[config.mk]
export PLATFORM = asap7
export DESIGN_NAME = usart_cmd_decoder
export DESIGN_NICKNAME = d
export VERILOG_FILES = /design/src/rtl/usart_cmd_pkg.sv /design/src/rtl/duty_ramp.sv /design/src/rtl/usart_cmd_decoder.sv
export SDC_FILE = /design/constraint.sdc
export NUM_CORES = 1
export LEC_CHECK = 0
export BUFFER_PORTS_ARGS = -buffer_cell BUFx2_ASAP7_75t_R
export CORE_UTILIZATION = 30
export CORNER = BC
export DETAILED_ROUTE_END_ITERATION = 16
export GPL_ROUTABILITY_DRIVEN = 0
export PLACE_DENSITY = 0.52
export SETUP_SLACK_MARGIN = 20.0
export SLEW_MARGIN = 40
export SYNTH_ARGS = -nofsm -noshare
export SYNTH_HDL_FRONTEND = slang
export SYNTH_SLANG_ARGS = --single-unit
[constraint.sdc]
# times in ps, capacitances in fF
create_clock -name CLK -period 340 [get_ports CLK]
set_input_delay 34 -clock CLK [delete_from_list [all_inputs] [get_ports CLK]]
set_output_delay 34 -clock CLK [all_outputs]
set_load 3 [all_outputs]
[src/rtl/usart_cmd_pkg.sv]
// Shared definitions for the USART command decoder: opcodes, frame field
// positions, FSM state encoding and the frame checksum helper.
package usart_cmd_pkg;

  localparam logic [7:0] DEFAULT_HEADER = 8'hA5;

  localparam logic [3:0] OP_SET_DUTY = 4'd1;
  localparam logic [3:0] OP_SET_DIR  = 4'd2;
  localparam logic [3:0] OP_ENABLE   = 4'd3;
  localparam logic [3:0] OP_BRAKE    = 4'd4;

  localparam int HDR_MSB  = 31;
  localparam int HDR_LSB  = 24;
  localparam int OP_MSB   = 23;
  localparam int OP_LSB   = 20;
  localparam int ARG_MSB  = 19;
  localparam int ARG_LSB  = 8;
  localparam int CSUM_MSB = 7;
  localparam int CSUM_LSB = 0;

  typedef enum logic [2:0] {
    ST_IDLE,
    ST_CHECK,
    ST_APPLY,
    ST_ERR,
    ST_RELEASE,
    ST_WAIT_LOW
  } state_t;

  // Checksum covers the three upper bytes of the received word.
  function automatic logic [7:0] frame_csum(input logic [31:0] word);
    return word[31:24] ^ word[23:16] ^ word[15:8];
  endfunction

endpackage

[src/rtl/duty_ramp.sv]
// PWM duty ramp: a RAMP_DIV prescaler moves duty_out toward target by at most
// `step` per tick, clamping on the target so it never overshoots or wraps.
module duty_ramp #(
  parameter int RAMP_DIV = 1000
) (
  input  logic        CLK,
  input  logic        CLR,
  input  logic [11:0] target,
  input  logic [11:0] step,
  output logic [11:0] duty_out,
  output logic        duty_zero
);

  localparam int CNT_W = (RAMP_DIV > 1) ? $clog2(RAMP_DIV) : 1;

  logic [CNT_W-1:0] div_cnt;
  logic             tick;
  logic [11:0]      duty_next;

  assign tick      = (div_cnt == CNT_W'(RAMP_DIV - 1));
  assign duty_zero = (duty_out == 12'd0);

  always_comb begin
    // NOTE: default assignment first so no path leaves duty_next unassigned (no latch).
    duty_next = duty_out;
    if (target > duty_out) begin
      duty_next = ((target - duty_out) > step) ? duty_out + step : target;
    end else if (target < duty_out) begin
      duty_next = ((duty_out - target) > step) ? duty_out - step : target;
    end
  end

  // NOTE: sequential state uses non-blocking assignments so every flop samples pre-edge values.
  always_ff @(posedge CLK or posedge CLR) begin
    if (CLR) begin
      div_cnt  <= '0;
      duty_out <= '0;
    end else begin
      div_cnt <= tick ? '0 : div_cnt + CNT_W'(1);
      if (tick) duty_out <= duty_next;
    end
  end

endmodule

[src/rtl/usart_cmd_decoder.sv]
// Frame decoder between the USART receiver and the BLDC PWM control registers.
// Optional receive watchdog enabled by defining USART_CMD_WDOG_EN.
module usart_cmd_decoder
  import usart_cmd_pkg::*;
#(
  parameter int          RAMP_DIV    = 1000,
  parameter int          RAMP_STEP   = 16,
  parameter logic [7:0]  HEADER      = DEFAULT_HEADER,
  parameter int          WDOG_CYCLES = 5000000
) (
  input  logic        CLK,
  input  logic        CLR,
  input  logic [31:0] data_rx,
  input  logic        data_ready,
  input  logic        parity_err,
  output logic        rec_clr,
  output logic [11:0] duty_out,
  output logic        dir_out,
  output logic        en_out,
  output logic        brake_out,
  output logic        frame_ok,
  output logic        frame_err,
  output logic [7:0]  err_cnt
);

  state_t      state;
  logic        sync1, sync2, sync2_q;
  logic        ready_rise;
  logic [31:0] word_q;
  logic        par_q;
  logic [11:0] duty_set;
  logic        dir_req, dir_pend;
  logic        duty_zero;
  logic        frame_bad;
  logic        wdog_fire;
  logic [11:0] ramp_target;

  logic [7:0]  hdr_f, csum_f;
  logic [3:0]  opcode_f;
  logic [11:0] arg_f;

  // data_ready may be asynchronous: two sync flops plus one for edge detect.
  always_ff @(posedge CLK or posedge CLR) begin
    if (CLR) {sync2_q, sync2, sync1} <= 3'b000;
    else     {sync2_q, sync2, sync1} <= {sync2, sync1, data_ready};
  end
  assign ready_rise = sync2 & ~sync2_q;

  assign hdr_f    = word_q[HDR_MSB:HDR_LSB];
  assign opcode_f = word_q[OP_MSB:OP_LSB];
  assign arg_f    = word_q[ARG_MSB:ARG_LSB];
  assign csum_f   = word_q[CSUM_MSB:CSUM_LSB];
  assign frame_bad = par_q || (hdr_f != HEADER) || (csum_f != frame_csum(word_q))
                  || (opcode_f < OP_SET_DUTY) || (opcode_f > OP_BRAKE);

  always_ff @(posedge CLK or posedge CLR) begin
    if (CLR) begin
      state     <= ST_IDLE;
      word_q    <= '0;
      par_q     <= 1'b0;
      duty_set  <= '0;
      dir_req   <= 1'b0;
      en_out    <= 1'b0;
      brake_out <= 1'b0;
      frame_ok  <= 1'b0;
      frame_err <= 1'b0;
      rec_clr   <= 1'b0;
      err_cnt   <= '0;
    end else begin
      frame_ok  <= 1'b0;
      frame_err <= 1'b0;
      rec_clr   <= 1'b0;
      case (state)
        ST_IDLE: if (ready_rise) begin
          word_q <= data_rx;
          par_q  <= parity_err;
          state  <= ST_CHECK;
        end
        ST_CHECK: state <= frame_bad ? ST_ERR : ST_APPLY;
        ST_APPLY: begin
          case (opcode_f)
            OP_SET_DUTY: duty_set  <= arg_f;
            OP_SET_DIR:  dir_req   <= arg_f[0];
            OP_ENABLE:   en_out    <= arg_f[0];
            OP_BRAKE:    brake_out <= arg_f[0];
            default: ;
          endcase
          frame_ok <= 1'b1;
          state    <= ST_RELEASE;
        end
        ST_ERR: begin
          frame_err <= 1'b1;
          if (err_cnt != 8'hFF) err_cnt <= err_cnt + 8'd1;
          state <= ST_RELEASE;
        end
        ST_RELEASE: begin
          rec_clr <= 1'b1;
          state   <= ST_WAIT_LOW;
        end
        ST_WAIT_LOW: if (!sync2) state <= ST_IDLE;
        default: state <= ST_IDLE;
      endcase
      if (wdog_fire) begin
        en_out    <= 1'b0;
        frame_err <= 1'b1;
      end
    end
  end

  // Direction only flips once the ramp has brought the motor to zero duty.
  always_ff @(posedge CLK or posedge CLR) begin
    if (CLR) begin
      dir_out  <= 1'b0;
      dir_pend <= 1'b0;
    end else if (dir_pend && duty_zero) begin
      dir_out  <= dir_req;
      dir_pend <= 1'b0;
    end else if (dir_req != dir_out) begin
      dir_pend <= 1'b1;
    end
  end

  assign ramp_target = (!en_out || brake_out || dir_pend || (dir_req != dir_out))
                     ? 12'd0 : duty_set;

  duty_ramp #(.RAMP_DIV(RAMP_DIV)) u_ramp (
    .CLK       (CLK),
    .CLR       (CLR),
    .target    (ramp_target),
    .step      (12'(RAMP_STEP)),
    .duty_out  (duty_out),
    .duty_zero (duty_zero)
  );

`ifdef USART_CMD_WDOG_EN
  logic [31:0] wdog_cnt;

  // Counter idles at 0 until the first applied frame arms it.
  always_ff @(posedge CLK or posedge CLR) begin
    if (CLR)                    wdog_cnt <= '0;
    else if (state == ST_APPLY) wdog_cnt <= 32'(WDOG_CYCLES);
    else if (wdog_cnt != '0)    wdog_cnt <= wdog_cnt - 32'd1;
  end
  assign wdog_fire = (wdog_cnt == 32'd1) && (state != ST_APPLY);
`else
  logic unused_wdog;
  assign unused_wdog = ^WDOG_CYCLES;
  assign wdog_fire   = 1'b0;
`endif

endmodule
[asap7_excerpts/config.mk]
# From asap7/config.mk (excerpt)
# The design's config.mk overrides what is set with ?=.
export DONT_USE_CELLS          = *x1p*_ASAP7* *xp*_ASAP7*
export DONT_USE_CELLS          += SDF* ICG*
export MIN_ROUTING_LAYER       ?= M2
export MIN_CLK_ROUTING_LAYER   ?= M4
export MAX_ROUTING_LAYER       ?= M7
[asap7_excerpts/tech.lef]
# From asap7/lef/asap7_tech_1x_201209.lef (excerpt)
LAYER M1
  TYPE ROUTING ;
  DIRECTION VERTICAL ;
  PITCH 0.036 ;
  WIDTH 0.018 ;
END M1
LAYER M2
  TYPE ROUTING ;
  DIRECTION HORIZONTAL ;
  WIDTH 0.018 ;
  PITCH 0.045 0.036 ;
END M2
LAYER M3
  TYPE ROUTING ;
  DIRECTION VERTICAL ;
  PITCH 0.036 ;
  WIDTH 0.018 ;
END M3
LAYER M4
  TYPE ROUTING ;
  DIRECTION HORIZONTAL ;
  PITCH 0.048 ;
  WIDTH 0.024 ;
END M4
LAYER M5
  TYPE ROUTING ;
  DIRECTION VERTICAL ;
  PITCH 0.048 ;
  WIDTH 0.024 ;
END M5
LAYER M6
  TYPE ROUTING ;
  DIRECTION HORIZONTAL ;
  PITCH 0.064 ;
  WIDTH 0.032 ;
END M6
LAYER M7
  TYPE ROUTING ;
  DIRECTION VERTICAL ;
  PITCH 0.064 ;
  WIDTH 0.032 ;
  TYPE ROUTING ;
  DIRECTION VERTICAL ;
END M7
# From asap7/lef/asap7sc7p5t_28_R_1x_220121a.lef (excerpt)
SITE asap7sc7p5t
  CLASS CORE ;
  SIZE 0.054 BY 0.270 ;
END asap7sc7p5t
[asap7_excerpts/setRC.tcl]
# From asap7/setRC.tcl (excerpt)
# Resistance in kohm and capacitance in fF, per um of wire. Final timing uses extracted values instead.
set_layer_rc -layer M2 -resistance 4.62311E-02 -capacitance 1.84542E-01
set_layer_rc -layer M3 -resistance 3.63251E-02 -capacitance 1.53955E-01
set_layer_rc -layer M4 -resistance 2.03083E-02 -capacitance 1.89434E-01
set_layer_rc -layer M5 -resistance 1.93005E-02 -capacitance 1.71593E-01
set_layer_rc -layer M6 -resistance 1.18619E-02 -capacitance 1.76146E-01
set_layer_rc -layer M7 -resistance 1.25311E-02 -capacitance 1.47030E-01
set_wire_rc -signal -resistance 3.23151E-02 -capacitance 1.73323E-01
set_wire_rc -clock -resistance 5.13971E-02 -capacitance 1.44549E-01
[asap7_excerpts/cells.lib]
/* An excerpt, not the whole library; the values are those that the flow read. It holds, for a
   selection of cell families, the type with the most total area after synthesis. Some cells of the
   worst setup path after layout are included. Delay tables are given for some arcs of that path,
   cut to the rows and columns near its slews and loads. Where several tables fit an arc's edges,
   the slowest sets its delay; tables that set no delay on this path are left out. All files have
   the units and conditions of the first. Other cells, attributes and tables are omitted. */
/* asap7/lib/NLDM/asap7sc7p5t_AO_RVT_FF_nldm_211120.lib.gz */
library (asap7sc7p5t_AO_RVT_FF_nldm_211120) {
  delay_model : table_lookup;
  capacitive_load_unit (1,ff);
  leakage_power_unit : "1pW";
  time_unit : "1ps";
  voltage_unit : "1V";
  nom_temperature : 0;
  nom_voltage : 0.77;
  operating_conditions (PVT_0P77V_0C) {
    process : 1;
    temperature : 0;
    voltage : 0.77;
  }
  lu_table_template (delay_template_7x7_x1) {
    variable_1 : input_net_transition;
    variable_2 : total_output_net_capacitance;
  }
  cell (AOI211x1_ASAP7_75t_R) {
    area : 0.17496;
    pin (Y) {
      direction : output;
      function : "(!A1 * !B * !C) + (!A2 * !B * !C)";
      timing () {
        related_pin : "A2";
        timing_sense : negative_unate;
        timing_type : combinational;
        cell_fall (delay_template_7x7_x1) {
          index_1 ("5, 10");
          index_2 ("1.44, 2.88, 5.76");
          values ( \
            "14.623, 20.5179, 32.0951", \
            "16.0339, 21.8739, 33.5663" \
          );
        }
      }
    }
    pin (A1) {
      direction : input;
      capacitance : 0.91577;
    }
    pin (A2) {
      direction : input;
      capacitance : 0.997;
    }
    pin (B) {
      direction : input;
      capacitance : 0.975073;
    }
    pin (C) {
      direction : input;
      capacitance : 1.05968;
    }
  }
}
/* asap7/lib/NLDM/asap7sc7p5t_INVBUF_RVT_FF_nldm_220122.lib.gz */
library (asap7sc7p5t_INVBUF_RVT_FF_nldm_211120) {
  lu_table_template (delay_template_7x7_x1) {
    variable_1 : input_net_transition;
    variable_2 : total_output_net_capacitance;
  }
  cell (BUFx3_ASAP7_75t_R) {
    area : 0.08748;
    pin (Y) {
      direction : output;
      function : "A";
      timing () {
        related_pin : "A";
        timing_sense : positive_unate;
        timing_type : combinational;
        cell_rise (delay_template_7x7_x1) {
          index_1 ("5, 10, 20, 40");
          index_2 ("1.44, 2.88");
          values ( \
            "11.5991, 13.2707", \
            "13.1278, 14.7776", \
            "15.8255, 17.495", \
            "19.397, 21.1285" \
          );
        }
      }
    }
    pin (A) {
      direction : input;
      capacitance : 0.693513;
    }
  }
}
/* asap7/lib/NLDM/asap7sc7p5t_OA_RVT_FF_nldm_211120.lib.gz */
library (asap7sc7p5t_OA_RVT_FF_nldm_211120) {
  cell (OA21x2_ASAP7_75t_R) {
    area : 0.10206;
    leakage_power () {
      value : 118.393;
    }
    pin (Y) {
      direction : output;
      function : "(A1 * B) + (A2 * B)";
    }
    pin (A1) {
      direction : input;
      capacitance : 0.618357;
    }
    pin (A2) {
      direction : input;
      capacitance : 0.64849;
    }
    pin (B) {
      direction : input;
      capacitance : 0.636321;
    }
  }
}
/* asap7/lib/NLDM/asap7sc7p5t_SIMPLE_RVT_FF_nldm_211120.lib.gz */
library (asap7sc7p5t_SIMPLE_RVT_FF_nldm_250407) {
  lu_table_template (delay_template_7x7) {
    variable_1 : input_net_transition;
    variable_2 : total_output_net_capacitance;
  }
  cell (AND2x2_ASAP7_75t_R) {
    area : 0.08748;
    cell_leakage_power : 91.3895;
    leakage_power () {
      value : 91.3895;
    }
    pin (Y) {
      direction : output;
      function : "(A * B)";
    }
    pin (A) {
      direction : input;
      capacitance : 0.565527;
    }
    pin (B) {
      direction : input;
      capacitance : 0.577011;
    }
  }
  cell (AND3x1_ASAP7_75t_R) {
    area : 0.08748;
    pin (Y) {
      direction : output;
      function : "(A * B * C)";
      timing () {
        related_pin : "A";
        timing_sense : positive_unate;
        timing_type : combinational;
        cell_rise (delay_template_7x7) {
          index_1 ("10, 20");
          index_2 ("0.72, 1.44");
          values ( \
            "17.3127, 19.9042", \
            "19.8466, 22.4517" \
          );
        }
      }
    }
    pin (A) {
      direction : input;
      capacitance : 0.653322;
    }
    pin (B) {
      direction : input;
      capacitance : 0.612447;
    }
    pin (C) {
      direction : input;
      capacitance : 0.645417;
    }
  }
  cell (NAND2x1_ASAP7_75t_R) {
    area : 0.08748;
    cell_leakage_power : 73.0228;
    leakage_power () {
      value : 73.0228;
    }
    pin (Y) {
      direction : output;
      function : "(!A) + (!B)";
    }
    pin (A) {
      direction : input;
      capacitance : 1.07898;
    }
    pin (B) {
      direction : input;
      capacitance : 1.08055;
    }
  }
  cell (XNOR2x2_ASAP7_75t_R) {
    area : 0.16038;
    cell_leakage_power : 154.365;
    leakage_power () {
      value : 154.365;
    }
    pin (Y) {
      direction : output;
      function : "(A * B) + (!A * !B)";
    }
    pin (A) {
      direction : input;
      capacitance : 1.08224;
    }
    pin (B) {
      direction : input;
      capacitance : 1.01434;
    }
  }
  cell (XOR2x1_ASAP7_75t_R) {
    area : 0.17496;
    pin (Y) {
      direction : output;
      function : "(A * !B) + (!A * B)";
      timing () {
        related_pin : "B";
        timing_sense : positive_unate;
        timing_type : combinational;
        when : "!A";
        cell_fall (delay_template_7x7) {
          index_1 ("5, 10, 20");
          index_2 ("2.88, 5.76");
          values ( \
            "19.5732, 23.5604", \
            "20.9969, 25.0032", \
            "24.0273, 28.0597" \
          );
        }
      }
    }
    pin (A) {
      direction : input;
      capacitance : 1.70045;
    }
    pin (B) {
      direction : input;
      capacitance : 1.69692;
    }
  }
}
/* asap7/lib/NLDM/asap7sc7p5t_SEQ_RVT_FF_nldm_220123.lib */
library (asap7sc7p5t_SEQ_RVT_FF_nldm_220123) {
  cell (DFFASRHQNx1_ASAP7_75t_R) {
    area : 0.37908;
    leakage_power () {
      value : 190.671;
    }
    pin (QN) {
      direction : output;
      function : "IQN";
    }
    pin (CLK) {
      direction : input;
      capacitance : 0.503152;
    }
    pin (D) {
      direction : input;
      capacitance : 0.623429;
    }
    pin (RESETN) {
      direction : input;
      capacitance : 0.802909;
    }
    pin (SETN) {
      direction : input;
      capacitance : 1.16446;
    }
    ff (IQN,IQNN) {
      clear : "!SETN";
      clocked_on : "CLK";
      next_state : "!D";
      preset : "!RESETN";
    }
  }
}
Yosys cells after proc, flatten, opt, wreduce, memory -nomap -nowiden
Cells that the tools add are included.

Output and inout bits: 26. Flip-flop bits (word level): 89. Input port bits: 36.

Eq/ne operators: 16. Reduce and logical (&&, ||, !) cells: 22. Magnitude comparators: 6. Mux-type cells: 15. Bitwise gates (word level): 4. Add/sub/neg operators: 6.

Operator list (count): $mux 12 (5); $gt 12x5->1 const B (2); $sub 12x12->12 (2); $ne 8x8->1 const B (2); $reduce_and 2->1 (8); $xor 8x8->8 (2); $pmux 3 s5 (1); $add 12x5->12 const B (1); $gt 12x12->1 (1); $logic_not 12->1 (1); $lt 12x12->1 (1); $sub 12x5->12 const B (1); $add 10x1->10 const B (1); $eq 10x10->1 const B (1); $mux 10 (1); $add 8x1->8 const B (1); $eq 4x2->1 const B (2); $ne 8x8->1 (1); $logic_or 1x1->1 (7); $eq 3x2->1 const B (2); $eq 3x3->1 const B (2); $mux 1 (6); $mux 3 (2); $eq 4x1->1 const B (1); 13 further kinds (15).

Logic depth before layout (Yosys ltp)
Depth in word-level cells: 10. Mapped depth: 13.

Cells and area by module
From an unflattened synthesis, not the netlist that was laid out.

Cell total of the unflattened synthesis: 835. Area total of the unflattened synthesis: 115.765 um^2.

Modules (own cells, without submodules): duty_ramp (area an instance 67.228 um^2, times used 1, sequential area each 8.340 um^2, cells each 539); usart_cmd_decoder (area an instance 48.537 um^2, times used 1, sequential area each 25.398 um^2, cells each 296).

Least setup slack after synthesis
OpenSTA, ideal clock, no wires.

Path type: reg2reg. Start point: register dir_out. End point: register u_ramp.duty_out[11]. Period minus slack after synthesis: 352.0 ps. Stages on the path, launching flop included: 13. Buffers on the path: 1. Data required time: 325.3 ps. Arrival time: 337.4 ps. Slack: -12.0 ps. Cells stage by stage: DFFASRHQNx1 XOR2x2 BUFx6f OR5x1 AOI22x1 OR2x6 AND5x1 AO211x2 AND5x1 NAND2x1 OAI21x1 AO32x1 AO21x2.

Cells in the longest elaborated chain, start to end: 8.

Ends and longest elaborated chain: start, declared (line usart_cmd_decoder.sv:18) `output logic dir_out,`; start signal, assigned (line usart_cmd_decoder.sv:116) `dir_out <= dir_req;`; $ne 1x1->1 * (line usart_cmd_decoder.sv:123) `assign ramp_target = (!en_out || brake_out || dir_pend || (dir_req != dir_out))`; $logic_or 1x1->1 * (line usart_cmd_decoder.sv:123); $mux 12 * (line usart_cmd_decoder.sv:124) `? 12'd0 : duty_set;`; $sub 12x12->12 (line duty_ramp.sv:29) `duty_next = ((duty_out - target) > step) ? duty_out - step : target;`; $gt 12x5->1 (line duty_ramp.sv:29); $mux 12 (line duty_ramp.sv:29); $mux 12 (line duty_ramp.sv:28) `end else if (target < duty_out) begin`; $mux 12 (line duty_ramp.sv:26) `if (target > duty_out) begin`; end signal, assigned (line duty_ramp.sv:40) `if (tick) duty_out <= duty_next;`; end, declared (line duty_ramp.sv:10) `output logic [11:0] duty_out,`.

Mark *: on every way between the ends. The rest lies on a longest branch, timed or not. The select of a mux whose other input is x is not followed. A chain may end at the register's enable or synchronous reset.

Worst setup path after layout
Start point: register dir_req. End point: register u_ramp.duty_out[5].

Cells in the longest elaborated chain, start to end: 8.

Ends and longest elaborated chain: start, declared (line usart_cmd_decoder.sv:32) `logic dir_req, dir_pend;`; start signal, assigned (line usart_cmd_decoder.sv:83) `OP_SET_DIR: dir_req <= arg_f[0];`; $ne 1x1->1 * (line usart_cmd_decoder.sv:123); $logic_or 1x1->1 * (line usart_cmd_decoder.sv:123); $mux 12 * (line usart_cmd_decoder.sv:124); $sub 12x12->12 (line duty_ramp.sv:29); $gt 12x5->1 (line duty_ramp.sv:29); $mux 12 (line duty_ramp.sv:29); $mux 12 (line duty_ramp.sv:28); $mux 12 (line duty_ramp.sv:26).

Marked as above.

Cells and area after synthesis, for the excerpt's cell types
Instances and area: DFFASRHQNx1 (count 89, area of all instances 33.738 um^2); OA21x2 (count 79, area of all instances 8.063 um^2); XNOR2x2 (count 43, area of all instances 6.896 um^2); NAND2x1 (count 75, area of all instances 6.561 um^2); AND2x2 (count 46, area of all instances 4.024 um^2); AND3x1 (count 26, area of all instances 2.274 um^2); AOI211x1 (count 8, area of all instances 1.400 um^2); BUFx3 (count 3, area of all instances 0.262 um^2); types not in the excerpt (37) (count 359, area of all instances 36.727 um^2); total (count 728, area of all instances 99.946 um^2).

Worst setup path after layout, arc by arc
Extracted parasitics: loads include the wires, and delays are computed at the effective capacitance, not at the whole load.

Path type: reg2reg. Launch clock arrival: 48.6 ps.

Arcs: DFFASRHQNx1 (arc CLK->QN, transitions rise->fall, input wire delay 0.0 ps, input transition 18.7 ps, fanout 4, load capacitance 3.87 fF, arc delay 54.0 ps); BUFx3 (arc A->Y, transitions fall->fall, input wire delay 0.2 ps, input transition 32.8 ps, fanout 1, load capacitance 1.84 fF, arc delay 20.2 ps); XOR2x1 (arc B->Y, transitions fall->fall, input wire delay 0.2 ps, input transition 7.5 ps, fanout 5, load capacitance 4.10 fF, arc delay 21.9 ps); OR5x1 (arc B->Y, transitions fall->fall, input wire delay 0.2 ps, input transition 23.0 ps, fanout 2, load capacitance 3.30 fF, arc delay 40.5 ps); AOI22x1 (arc B2->Y, transitions fall->rise, input wire delay 0.8 ps, input transition 26.2 ps, fanout 3, load capacitance 4.11 fF, arc delay 22.1 ps); BUFx3 (arc A->Y, transitions rise->rise, input wire delay 0.5 ps, input transition 33.5 ps, fanout 3, load capacitance 2.80 fF, arc delay 19.8 ps); OA211x2 (arc C->Y, transitions rise->rise, input wire delay 0.2 ps, input transition 9.7 ps, fanout 2, load capacitance 1.56 fF, arc delay 21.1 ps); BUFx3 (arc A->Y, transitions rise->rise, input wire delay 0.1 ps, input transition 10.5 ps, fanout 1, load capacitance 1.32 fF, arc delay 13.1 ps); AOI211x1 (arc A2->Y, transitions rise->fall, input wire delay 0.1 ps, input transition 6.1 ps, fanout 2, load capacitance 1.73 fF, arc delay 16.1 ps); OR4x1 (arc C->Y, transitions fall->fall, input wire delay 0.2 ps, input transition 24.8 ps, fanout 2, load capacitance 1.61 fF, arc delay 31.8 ps); BUFx3 (arc A->Y, transitions fall->fall, input wire delay 0.2 ps, input transition 14.9 ps, fanout 2, load capacitance 1.96 fF, arc delay 15.8 ps); OA21x2 (arc A2->Y, transitions fall->fall, input wire delay 0.2 ps, input transition 7.0 ps, fanout 5, load capacitance 5.03 fF, arc delay 22.3 ps); OA21x2 (arc A1->Y, transitions fall->fall, input wire delay 1.4 ps, input transition 18.7 ps, fanout 1, load capacitance 1.33 fF, arc delay 19.7 ps); OAI21x1 (arc A1->Y, transitions fall->rise, input wire delay 0.1 ps, input transition 7.9 ps, fanout 1, load capacitance 0.71 fF, arc delay 8.5 ps); AND3x1 (arc A->Y, transitions rise->rise, input wire delay 0.0 ps, input transition 10.4 ps, fanout 1, load capacitance 0.68 fF, arc delay 17.3 ps).

Arrival time: 397.1 ps. Data required time: 375.6 ps. Slack: -21.5 ps.

==> impl_metrics.tcl <==
set metrics [dict create \
    status "finished, violations left" \
    violations "setup timing" \
    synth_area_sq_um 99.9 \
    cell_internal_pwr_uw 1680 \
    fill_cells 1681 \
    criticalPathCategory "reg2reg" \
    layout_commonest_cell "BUFx3" \
    cts_tree "built" \
    tightest_slew_ps 143 \
    gr-total-overflow 0 \
    drt.antenna.violating_nets 0 \
    grt_pass1_vias 7188 \
    dieArea_sq_um 410 \
    final.setup.worst_slack_ps -21.5 \
    cts_buffer_depth 2 \
    finalHoldViolCount 0 \
    synth_cells 728 \
    seq_area_frac_synth 0.338 \
    slew_viol_final 0 \
    core_area_sq_um 329 \
    area_delta_synth_final_pct 29.8 \
    slew_headroom 0.554 \
    synth_top_area_share 0.338 \
    port_buffers 61 \
    critPathArrivalTime_ps 397 \
    crit_required_ps 376 \
    cts_buffers 9 \
    grt_start_max_net_pins 50 \
    fin_skew_ps 4.55 \
    yosysWarnings 1 \
    switching_share 0.406 \
    start_util 0.304 \
    boundaryPins 62 \
    vias 8153 \
    clkTransAtPathRegs_ps 20 \
    ir_drop_mv 7.68 \
    p_total_uw 2840 \
    h-tree-depth 3 \
    drt_iter0_drc 163 \
    min_period_over_period 1.06 \
    cap_violations 0 \
    grt_pass1_wl_um 3880 \
    nNetsFinal 1078 \
    grt_usage 0.0755 \
    crit_fanout 5 \
    hpwl_um 2020 \
    cts_sinks 89 \
    synth_cell_type_count 45 \
    multi_input_area_sq_um 62.4 \
    powerDensity_nw_per_um2 21900 \
    final-seq-area_sq_um 33.7 \
    fin_area_sq_um 130 \
    rsz0062_at_grt "true" \
    syn_avg_cell_area_sq_um 0.137 \
    async_flop_share 1.00 \
    drt_wl_total_um 2550 \
    layout_common_cells "BUFx3, BUFx2, DFFASRHQNx1, TIEHIx1, OA21x2" \
    wl_per_cell_um 2.16 \
    setup_viol 12 \
    num_antenna_cells 0 \
    fmax_mhz 2770 \
    placed_area_sq_um 123 \
    crit_path_end_kind "register" \
    fin_crit_ps 361 \
    ys_ff_latch 89 \
    synthTopCellsByArea "DFFASRHQNx1, OA21x2, XNOR2x2" \
    vias_per_cell 6.90 \
    die_height_um 20.3 \
    setup.worst_path.start_class "register" \
    ys.flop_type "DFFASRHQNx1" \
    timing.hold.ws_ps 3.55 \
    dp_slack_ps -27.2 \
    p_seq_frac 0.240 \
    clk_latency_ps 51 \
    cts-root-buf "BUFx4" \
    p_leak_uw 0.0874 \
    rows 67 \
    hp-class "in2async" \
    finish.utilization 0.394 \
    yosysTopAreaCell "DFFASRHQNx1" \
    p_comb_frac 0.679 \
    power.share.clock 0.081 \
    drive_above_1_share 0.512 \
    p_sw_uw 1150 \
    die_w_um 20.3 \
    dr.pass1.iters 4 \
    drc 0 \
]
## final cells by class
type                       instances  area share
timing repair buffer             253       0.168
tap                              134      0.0301
inverter                          54      0.0183
sequential                        89       0.260
clock inverter                     4     0.00259
multi-input combinational        546       0.481
clock buffer                      12     0.00955
tie                               89      0.0300
## worst max-delay path, cell delays in order (launching register included)
cell and delay, ps:
DFFASRHQNx1 54, BUFx3 20, XOR2x1 22, OR5x1 40, AOI22x1 22, BUFx3 20, OA211x2 21, BUFx3 13
AOI211x1 16, OR4x1 32, BUFx3 16, OA21x2 22, OA21x2 20, OAI21x1 8, AND3x1 17
## stage by stage
| stage | setup TNS, ps | std cells |
|---|---|---|
| global route | -270 | 1181 |
| detailed placement | -275 | 1112 |
| CTS | -154 | 1177 |
| floorplan | -7.23 | 816 |
| finish | -198 | 1181 |
| global placement | -266 | 1112 |
## registers in the layout (all words and copies together) (netlist names), 3 cells and up
register         cells
state                3
duty_set            12
u_ramp.duty_out     12
u_ramp.div_cnt      10
word_q              32
err_cnt              8
## metal layers
| layer | vias up | global-route usage | routed length [um] |
|---|---|---|---|
| M1 | 3139 | - | - |
| M2 | 4588 | 0.183 | 1090 |
| M3 | 379 | 0.153 | 1250 |
| M4 | 47 | 0.0141 | 163 |
| M5 | 0 | 0.0148 | 47 |
| M6 | 0 | 0 | 0 |
| M7 | - | 0 | 0 |
## power by group through the flow
stage | clock (uW) | combinational [uW] | sequential, uW
detailed placement | 0 | 1770 | 692
global route | 247 | 2000 | 692
global placement | 0 | 1770 | 691
floorplan | 0 | 1380 | 643
finish | 230 | 1930 | 679
CTS | 236 | 1880 | 681
## Yosys cell counts (2+ instances only)
library cell	number
AND2x2	46
AND3x1	26
AND4x1	13
AND5x1	9
AO211x2	3
AO21x1	25
AO21x2	2
AO221x1	9
AO22x1	10
AO31x2	7
AO32x1	5
AOI211x1	8
AOI21x1	17
AOI22x1	5
BUFx2	36
BUFx3	3
DFFASRHQNx1	89
INVx1	54
MAJx2	3
NAND2x1	75
NAND3x1	2
NOR2x1	25
NOR3x1	4
OA211x2	31
OA21x2	79
OA22x2	4
OA31x2	2
OAI21x1	14
OR2x2	9
OR3x1	21
OR4x1	19
OR5x1	7
XNOR2x2	43
XOR2x2	12
## final timing paths
kind	startpoint	endpoint	slack (ps)	cells after the start
min in group CLK	data_ready	sync1$_DFF_PP0_	4	3
worst min-delay path	CLR	err_cnt[1]$_DFFE_PP0P_	4	2
max in group asynchronous	CLR	word_q[9]$_DFFE_PP0P_	250	3
worst max-delay path	dir_req$_DFFE_PP0P_	u_ramp.duty_out[5]$_DFFE_PP0P_	-21	14
worst max register to register	dir_req$_DFFE_PP0P_	u_ramp.duty_out[5]$_DFFE_PP0P_	-21	14
worst min register to register	sync1$_DFF_PP0_	sync2$_DFF_PP0_	32	1
## cells by family (layout without fill, tap and decap cells)
logic type / after synthesis / in the layout / share of synthesized area
simple gates: 260 / 260 / 0.243
flops: 89 / 89 / 0.338
fa+ha+maj: 3 / 3 / 0.00394
other cells: 1 / 89 / 0.000438
compound gates: 226 / 227 / 0.273
xor+xnor: 55 / 56 / 0.0883
buf+inv: 94 / 323 / 0.0540
## repair_timing
item                                   in CTS  in global routing
endpoints found under the hold margin      34                  0
resized for setup                          16                  6
setup endpoints to repair                  12                 12
setup buffers                              11                  4
hold buffers                               35                  0
cloned                                      3                  0
pin swaps                                  20                 15
No activity file was read; power rests on OpenSTA's default activity.
